### config.mk
export PLATFORM = ihp-sg13g2
export DESIGN_NAME = cs_cycle_sequencer
export DESIGN_NICKNAME = d
export VERILOG_FILES = /design/src/rtl/cs_cycle_sequencer.sv
export SDC_FILE = /design/constraint.sdc
export NUM_CORES = 1
export LEC_CHECK = 0
export BUFFER_PORTS_ARGS = -buffer_cell sg13g2_buf_4
export CAP_MARGIN = 10
export CORE_AREA = 30 30 93 96
export CTS_CLUSTER_SIZE = 6
export DETAILED_ROUTE_END_ITERATION = 12
export DIE_AREA = 0 0 123 126
export GPL_TIMING_DRIVEN = 1
export PLACE_DENSITY_LB_ADDON = 0.2
export SKIP_LAST_GASP = 1
export SYNTH_ARGS = -nofsm -noshare
export SYNTH_HDL_FRONTEND = slang
export SYNTH_SLANG_ARGS = --single-unit
### constraint.sdc
create_clock -name sysclk -period 1.48 [get_ports sysclk]
set_clock_uncertainty 0.05 [all_clocks]
set_input_delay 0.148 -clock sysclk [delete_from_list [all_inputs] [get_ports sysclk]]
set_output_delay 0.148 -clock sysclk [all_outputs]
set_load 0.02 [all_outputs]
### src/rtl/cs_cycle_sequencer.sv
// Control-store cycle sequencer: phase counter plus cycle-type arbiter that
// generates the phase-coded CC1_n/CC2_n/CC3_n/TERM_n lines and the WCS/LCS strobes.
module cs_cycle_sequencer #(
   parameter int NORM_LAST = 3,
   parameter int WCS_LAST  = 7,
   parameter int LCS_LAST  = 14
) (
   input  logic       sysclk,
   input  logic       sys_rst_n,
   input  logic       hold,
   input  logic       wcs_req,
   input  logic       wcs_wr,
   input  logic       lcs_req,
   output logic       CC1_n,
   output logic       CC2_n,
   output logic       CC3_n,
   output logic       TERM_n,
   output logic       RWCS_n,
   output logic       WCS_n,
   output logic       LCS_n,
   output logic       wcs_ack,
   output logic       lcs_ack,
   output logic [3:0] phase
);

   typedef enum logic [1:0] {
      CYC_NORM = 2'd0,
      CYC_WCS  = 2'd1,
      CYC_LCS  = 2'd2
   } cyc_t;

   localparam logic [3:0] NORM_L = NORM_LAST[3:0];
   localparam logic [3:0] WCS_L  = WCS_LAST[3:0];
   localparam logic [3:0] LCS_L  = LCS_LAST[3:0];

   logic [3:0] phase_reg, phase_next;
   cyc_t       type_reg, type_next;
   logic       wr_reg, wr_next;
   logic       start_reg, start_next;
   logic       grant;

   logic cc1_n_next, cc2_n_next, cc3_n_next, term_n_next;
   logic rwcs_n_next, wcs_n_next, lcs_n_next;
   logic wcs_ack_next, lcs_ack_next;
   logic is_last_next;

   function automatic logic [3:0] last_of(input cyc_t t);
      case (t)
         CYC_WCS: last_of = WCS_L;
         CYC_LCS: last_of = LCS_L;
         default: last_of = NORM_L;
      endcase
   endfunction

   // start_reg marks the post-reset phase a whose grant has not been made yet;
   // the first unheld clock after reset makes that grant.
   always_comb begin
      phase_next = phase_reg;
      type_next  = type_reg;
      wr_next    = wr_reg;
      start_next = start_reg;
      grant      = 1'b0;
      if (!hold) begin
         start_next = 1'b0;
         if (start_reg) begin
            grant = 1'b1;
         end else if (phase_reg > LCS_L) begin
            phase_next = 4'd0;
            type_next  = CYC_NORM;
            wr_next    = 1'b0;
         end else if (phase_reg == last_of(type_reg)) begin
            grant = 1'b1;
         end else begin
            phase_next = phase_reg + 4'd1;
         end
         if (grant) begin
            phase_next = 4'd0;
            if (lcs_req) begin
               type_next = CYC_LCS;
               wr_next   = 1'b0;
            end else if (wcs_req) begin
               type_next = CYC_WCS;
               wr_next   = wcs_wr;
            end else begin
               type_next = CYC_NORM;
               wr_next   = 1'b0;
            end
         end
      end
   end

   // Output decode works on next-state values so the registered outputs
   // change on the same edge as the state they describe.
   always_comb begin
      is_last_next = (phase_next == last_of(type_next));
      cc1_n_next   = ~(((phase_next >= 4'd1) && (phase_next <= 4'd4)) ||
                       ((phase_next >= 4'd9) && (phase_next <= 4'd12)));
      cc2_n_next   = ~((phase_next >= 4'd4) && (phase_next <= 4'd10));
      cc3_n_next   = ~((phase_next >= 4'd7) && (phase_next <= 4'd14));
      term_n_next  = ~is_last_next;
      rwcs_n_next  = ~((type_next == CYC_WCS) || (type_next == CYC_LCS));
      wcs_n_next   = ~((type_next == CYC_WCS) && wr_next);
      lcs_n_next   = ~(type_next == CYC_LCS);
      wcs_ack_next = is_last_next && (type_next == CYC_WCS);
      lcs_ack_next = is_last_next && (type_next == CYC_LCS);
      if (start_next) begin
         // Reset-equivalent state: hold keeps the outputs idle before the first grant.
         cc1_n_next   = 1'b1;
         cc2_n_next   = 1'b1;
         cc3_n_next   = 1'b1;
         term_n_next  = 1'b1;
         rwcs_n_next  = 1'b1;
         wcs_n_next   = 1'b1;
         lcs_n_next   = 1'b1;
         wcs_ack_next = 1'b0;
         lcs_ack_next = 1'b0;
      end
   end

   always_ff @(posedge sysclk or negedge sys_rst_n) begin
      if (!sys_rst_n) begin
         phase_reg <= 4'd0;
         type_reg  <= CYC_NORM;
         wr_reg    <= 1'b0;
         start_reg <= 1'b1;
         CC1_n     <= 1'b1;
         CC2_n     <= 1'b1;
         CC3_n     <= 1'b1;
         TERM_n    <= 1'b1;
         RWCS_n    <= 1'b1;
         WCS_n     <= 1'b1;
         LCS_n     <= 1'b1;
         wcs_ack   <= 1'b0;
         lcs_ack   <= 1'b0;
      end else begin
         phase_reg <= phase_next;
         type_reg  <= type_next;
         wr_reg    <= wr_next;
         start_reg <= start_next;
         CC1_n     <= cc1_n_next;
         CC2_n     <= cc2_n_next;
         CC3_n     <= cc3_n_next;
         TERM_n    <= term_n_next;
         RWCS_n    <= rwcs_n_next;
         WCS_n     <= wcs_n_next;
         LCS_n     <= lcs_n_next;
         wcs_ack   <= wcs_ack_next;
         lcs_ack   <= lcs_ack_next;
      end
   end

   assign phase = phase_reg;

endmodule

# Word level (Yosys, flattened, before mapping)
# Cells that the tools add are included.
# word_totals
output_inout_bits	13
word_cells	81
ff_bits	17
in_bits	6
# classes
bitwise_logic	7
reduce_logical	9
n_lt_le_gt_ge	9
muxes	36
addsub	1
n_eq_ne	6
# ops
op	count
$mux 4	8
$mux 1	21
$pmux 4 s2	2
$le 4x4->1 const B	3
$mux 2	5
$eq 4x4->1	2
$ge 4x3->1 const B	2
$logic_and 1x1->1	7
$not 1->1	7
$add 4x1->4 const B	1
$eq 2x1->1 const B	2
$eq 2x2->1 const B	2
$ge 4x1->1 const B	1
$ge 4x4->1 const B	1
$gt 4x4->1 const B	1
$le 4x3->1 const B	1
$logic_or 1x1->1	2

# Longest topological paths before layout
# Gate-level depths: netlist of run 1.
# depth
depth_word	17
mapped_depth	8

# Worst setup path after synthesis of run 1
# No wires, ideal clock.
# synth_timing
path_type	register -> register
from	register phase_reg[3], in the netlist phase[3]
to	register WCS_n
stages_incl_launch_ff	9
required_ps	1291
period_less_slack_ps	1335
arrival_time_ps	1147
setup_slack_ps	145
path_buffers	2
path_cell_list	dfrbpq_1 > buf_8 > and2_2 > and2_1 > a221oi_1 > nor3_2 > buf_8 > nand3_1 > a221oi_1
# synth_via
elab_chain_cells	11
word_cells_on_any_way	18
# synth_lines
element	line_no	text
start, declared	36	logic [3:0] phase_reg, phase_next;
start signal, assigned	136	phase_reg <= phase_next;
parallel branches: the longest is 8 deep, another holds $gt 4x4->1	n/a	
$logic_and 1x1->1 (*)	102	wcs_n_next = ~((type_next == CYC_WCS) && wr_next);
$not 1->1 (*)	102	
$mux 1 (*)	106	if (start_next) begin
end signal, assigned	145	WCS_n <= wcs_n_next;
end, declared	19	output logic WCS_n,
# Every way passes the cells marked *. The select of a mux whose other input is x is not followed.

# Worst setup path after layout of run 1
# layout_timing
from	register type_reg[1]
to	register WCS_n
# layout_via
elab_chain_cells	16
word_cells_on_any_way	21
# layout_lines
element	line_no	text
start, declared	37	cyc_t type_reg, type_next;
start signal, assigned	137	type_reg <= type_next;
$eq 2x2->1 or $eq 2x1->1 (tied branches)	48	case (t)
$pmux 4 s2	48	
$mux 4	67	end else if (phase_reg > LCS_L) begin
$mux 4	65	if (start_reg) begin
$mux 4	63	if (!hold) begin
$eq 4x4->1	71	end else if (phase_reg == last_of(type_reg)) begin
$mux 1	71	
$mux 1	67	
$mux 1	65	
$mux 1	63	
$mux 2	76	if (grant) begin
$mux 2	63	
$eq 2x1->1	102	
$logic_and 1x1->1 (*)	102	
$not 1->1 (*)	102	
$mux 1 (*)	106	
# Mark *: on every way between the ends. The rest lies on a longest branch, timed or not. The select of a mux whose other input is x is not followed.

==> reports/results.txt, run 1 <==
cell family with most CP delay - simple AND/OR/NAND/NOR gates
Post-CTS Setup Repair Bufs - 0
die width - 123 um
Cell variety after synth - 24
Seq cells post-synth - 17
max FFs per register - 4
first-pass GRT wire length - 4760 um
port bufs - 18
initial antenna violation count - 0
pins over their fanout limit - 0
Multi-input gate area - 717 sq um
P per Cell Area - 892 nW/um^2
Worst-Skew Late Latency - 0.19 ns
r2r startpoint - type_reg[1]
Tap Cells - 0
Mapped Avg Cell Area - 15.9 sq um
crit-path most repeated cell - a221oi_1
worst r2r dst - WCS_n
Metal2 wire length - 1700 um
Die Area - 15500 sq um
crit path buf inv count - 0
placed inst area - 1950 sq um
Post-synth top flop - dfrbpq_1
IO Count - 19
first-pass detailed-route iteration total - 4
Setup crit start - type_reg[1]
Crit-path slowest cell - dfrbpq_1
final setup TNS - 0 ns
Metal4 WL - 47 um
Metal3 WL - 1310 um
Starting Density - 42.1%
Syn Inst Count - 106
status - completed
leading cell type in the layout, fill and taps excluded - buf_4
drt drc - 0
GP Congestion - 0.492
CTS tree - built
max_cap viols - 0
Hold/Removal Path Class - in -> async
Final Hold Vio Count - 0
drt wl/cell - 22.5 um
Clk pin slew, worst setup/hold paths - 0.06 ns
fin area - 2010 sq um
Core ar. - 4010 sq um
Slew @ Worst Pin - 0.235 ns
post-synthesis sequential area ratio - 49.4%
crit path DAT - 1.36 ns
max incr delay on CP - 0.25 ns
Final min period - 1.36 ns
gr ovfl total - 0
vias in the first global route - 776
CP Capture Type - register
crit-path max FO - 8
register-to-register setup slack - 0.12 ns
DP HPWL - 2460 um
Synthesized Nets - 112
crit share post-route - 92.0%
RSZ-0062 raised after global routing - no
Levels on crit path - 6
worst setup path class - reg -> reg
num rows - 17
Fmax - 734 MHz
Leak - 134 nW
Antenna Cells - 0
post-cts resize count - 0
pin count of the biggest net entering global routing - 9
via/cell ratio - 5.67
YS warnings - 1
Worst Setup EP - WCS_n
final setup violation count - 0
CTS Root Cell - buf_2
Post-DRT Antenna Nets - 0
Layout area overhead - 18.9%
Starting DRT DRC Count - 82
Hold WS - 0.0877 ns
Syn Std Cell Area - 1690 sq um
most frequent cells in the layout - 18 x buf_4, 17 x dfrbpq_1, 17 x inv_1, 13 x nor2_1
via count - 771
Routed WL - 3060 um
slew margin rel. - 90.6%
Clock Path Buffers - 2
worst vdd ir - 0.00685 V
Worst Reg-to-Reg Cells - 6
Hold Buf Count CTS - 0
Startpoint Class - register
H-tree Lvls - 2
pins over their slew limit - 0
Critical Path RT - 1.48 ns
share of layout cells above drive strength 1 - 22.1%
gr usage total - 2.84%
FILL cells - 246
clock sink count - 17
Register Area - 833 sq um
CTS Buf Count - 5
# nets final - 141
Critical Path, Cell by Cell - nor2b_2 -> and2_1 -> a221oi_1 -> nor3_2 -> mux2_2 -> a221oi_1
die height - 126 um
-- worst min-delay path by stage --
stage | slack, ns | start | to | depth (start not counted)
2_1_floorplan | 0.18 | hold | WCS_n | 1
3_3_place_gp | 0.26 | wr_reg | WCS_n | 2
3_5_place_dp | 0.26 | wr_reg | WCS_n | 2
4_1_cts | 0.09 | sys_rst_n | wr_reg | 1
5_1_grt | 0.07 | sys_rst_n | wr_reg | 1
6_report | 0.09 | sys_rst_n | wr_reg | 1
-- power by group --
part	switching, mW	internal [mW]
registers	0.0763	0.840
clock network	0.103	0.0731
logic	0.355	0.342
total	0.535	1.26
-- cell type report --
class	count	area share [%]
Clock inverter	3	0.814
Sequential cell	17	41.5
Multi-Input combinational cell	71	35.7
Clock buffer	5	2.26
Inverter	14	3.80
Timing Repair Buffer	26	15.9
-- routing by layer --
metal / GRT usage, % / vias up / part of all wire [%]
Metal5: 0 / - / 0
Metal2: 7.38 / 342 / 56
Metal1: - / 417 / -
Metal4: 0 / 0 / 1.5
Metal3: 4.37 / 12 / 43
-- cells in the mapped netlist, types with 2 or more instances --
cell,number,area [sq um]
dfrbpq_1,17,833
inv_1,14,76.2
nor2_1,13,94.3
nand2_1,8,58.1
o21ai_1,6,54.4
a21oi_1,5,45.4
nand2b_1,5,45.4
and2_1,4,36.3
nand3_1,4,36.3
a221oi_1,3,43.5
mux2_2,3,59.9
nor2b_1,3,27.2
nor3_1,3,27.2
nor4_1,3,32.7
xor2_1,3,43.5
buf_1,2,14.5
buf_8,2,47.2
nand3b_1,2,25.4
-- worst reg2reg max path: cells and delay by family, from the launching register on --
kind            cells  stage delay, ns
simple gates        3            0.53
flops               1            0.25
mux                 1            0.24
compound gates      2            0.15
-- per-stage QoR --
stage / util (%) / power, mW / cells / worst slack, ns
2_1_floorplan: - / 1.39 / 106 / 0.145
3_3_place_gp: 48.5 / 1.62 / 128 / 0.192
3_5_place_dp: 48.5 / 1.63 / 128 / 0.154
4_1_cts: 50.0 / 1.81 / 136 / 0.136
5_1_grt: 50.0 / 1.90 / 136 / 0.0553
6_report: 50.0 / 1.79 / 136 / 0.118
-- kinds of logic after synthesis --
| logic type | after synthesis | synth area share [%] |
|---|---|---|
| and+or+nand+nor | 49 | 25.9 |
| buffers and inverters | 18 | 8.17 |
| DFF | 17 | 49.4 |
| AOI/OAI and AO/OA | 14 | 8.49 |
| xor gates and xnor gates | 4 | 3.44 |
| muxes | 4 | 4.62 |
Note: power is estimated with default switching activity, not from simulation.
==> inputs of run 2 (changes only) <==
- CORE_AREA: 30 30 93 96 -> 18 18 81 84
- DIE_AREA: 0 0 123 126 -> 0 0 99 102
- TNS_END_PERCENT: not set -> 100
==> run 2 against run 1 <==
Utilization increased by 0.36 points. Non-clock buffer count increased by 1. Final cell count rose by 0.74%. Clock power barely moved. Largest power group unchanged. Maximum frequency about the same. Sequential power down 0.4%. Register-to-register slack hardly changed. First-iteration DRC count shrank 34%. Count of clock-buffer cells in the layout unchanged. Critical path depth up 1. Die area decreased by 35%. Global-route usage is 1.4 points higher.
==> reports/results.txt, run 2 (synthesis results as in run 1) <==
P per Cell Area - 887 nW/um^2
Starting DRT DRC Count - 54
GP Congestion - 0.459
pins over their slew limit - 0
die height - 102 um
pins over their fanout limit - 0
drt wl/cell - 20.9 um
IO Count - 19
first-pass GRT wire length - 4620 um
CTS Buf Count - 5
worst setup path class - reg -> reg
crit share post-route - 92.1%
Antenna Cells - 0
Startpoint Class - register
CP Capture Type - register
final setup TNS - 0 ns
# nets final - 142
via/cell ratio - 5.68
Clock Path Buffers - 2
clock sink count - 17
RSZ-0062 raised after global routing - no
Clk pin slew, worst setup/hold paths - 0.06 ns
vias in the first global route - 788
Worst-Skew Late Latency - 0.19 ns
H-tree Lvls - 2
Fmax - 734 MHz
FILL cells - 244
pin count of the biggest net entering global routing - 9
most frequent cells in the layout - 19 x buf_4, 17 x dfrbpq_1, 17 x inv_1, 13 x nor2_1
Die Area - 10100 sq um
Core ar. - 4010 sq um
Slew @ Worst Pin - 0.233 ns
gr usage total - 4.26%
Final min period - 1.36 ns
worst vdd ir - 0.00583 V
DP HPWL - 2170 um
gr ovfl total - 0
Critical Path RT - 1.47 ns
final setup violation count - 0
Tap Cells - 0
port bufs - 18
Hold/Removal Path Class - in -> async
initial antenna violation count - 0
CTS tree - built
Starting Density - 42.1%
max FFs per register - 4
slew margin rel. - 90.7%
num rows - 17
drt drc - 0
leading cell type in the layout, fill and taps excluded - buf_4
Routed WL - 2860 um
crit path DAT - 1.35 ns
share of layout cells above drive strength 1 - 22.6%
CTS Root Cell - buf_2
Post-DRT Antenna Nets - 0
status - completed
Leak - 133 nW
die width - 99 um
first-pass detailed-route iteration total - 4
via count - 778
crit-path max FO - 6
total power - 1.79 mW
max_cap viols - 0
Final Hold Vio Count - 0
Layout area overhead - 19.8%
run 2: power breakdown:
part | internal, mW | switching, mW
clock | 0.0732 | 0.105
sequential | 0.840 | 0.0733
combinational | 0.348 | 0.354
total | 1.26 | 0.531
run 2: per-layer routing:
| metal | global-route usage [%] | wire [um] | vias to the layer above |
|---|---|---|---|
| Metal1 | - | - | 420 |
| Metal2 | 11.0 | 1580 | 345 |
| Metal3 | 6.47 | 1220 | 13 |
| Metal4 | 0 | 59 | 0 |
| Metal5 | 0 | 0 | - |
run 2: worst max-delay path, stage by stage (launching register included):
cell	delay [ns]
dfrbpq_1	0.25
nor2b_2	0.16
and2_1	0.10
a221oi_1	0.08
nor3_2	0.13
buf_1	0.15
mux2_2	0.21
a221oi_1	0.09
run 2: repair_timing:
item	in CTS	in global routing
endpoints found under the setup margin	0	1
hold buffers	0	0
setup buffers	0	2
resized for setup	0	0
run 2: area by class of cell:
class	instances	area (sq um)	area share [%]
clock buffers	5	45.4	2.24
clock inverters	3	16.3	0.808
inverters	14	76.2	3.77
multi-input cells	71	717	35.5
flip-flops and latches	17	833	41.2
repair buffers	27	334	16.5
run 2: final timing paths:
| check | startpoint | depth (start not counted) | endpoint | slack (ns) |
|---|---|---|---|---|
| worst max-delay path | type_reg[1] | 7 | WCS_n | 0.12 |
| worst min-delay path | sys_rst_n | 1 | wr_reg | 0.08 |
| worst max register to register | type_reg[1] | 7 | WCS_n | 0.12 |
| worst min register to register | wr_reg | 2 | wr_reg | 0.28 |
| max in group asynchronous | sys_rst_n | 2 | CC2_n | 1.01 |
| min in group sysclk | lcs_req | 3 | type_reg[1] | 0.09 |
run 2: stage by stage:
step           area (sq um)  std cells  utilization (%)  setup WS, ns  hold WS (ns)
5_1_grt                2020        137             50.4       0.00288        0.0674
3_5_place_dp           1950        127             48.5         0.107         0.269
4_1_cts                2010        135             50.0        0.0847        0.0778
3_3_place_gp           1950        127             48.5         0.175         0.264
2_1_floorplan          1690        106                -         0.145         0.179
6_report               2020        137             50.4         0.117        0.0846
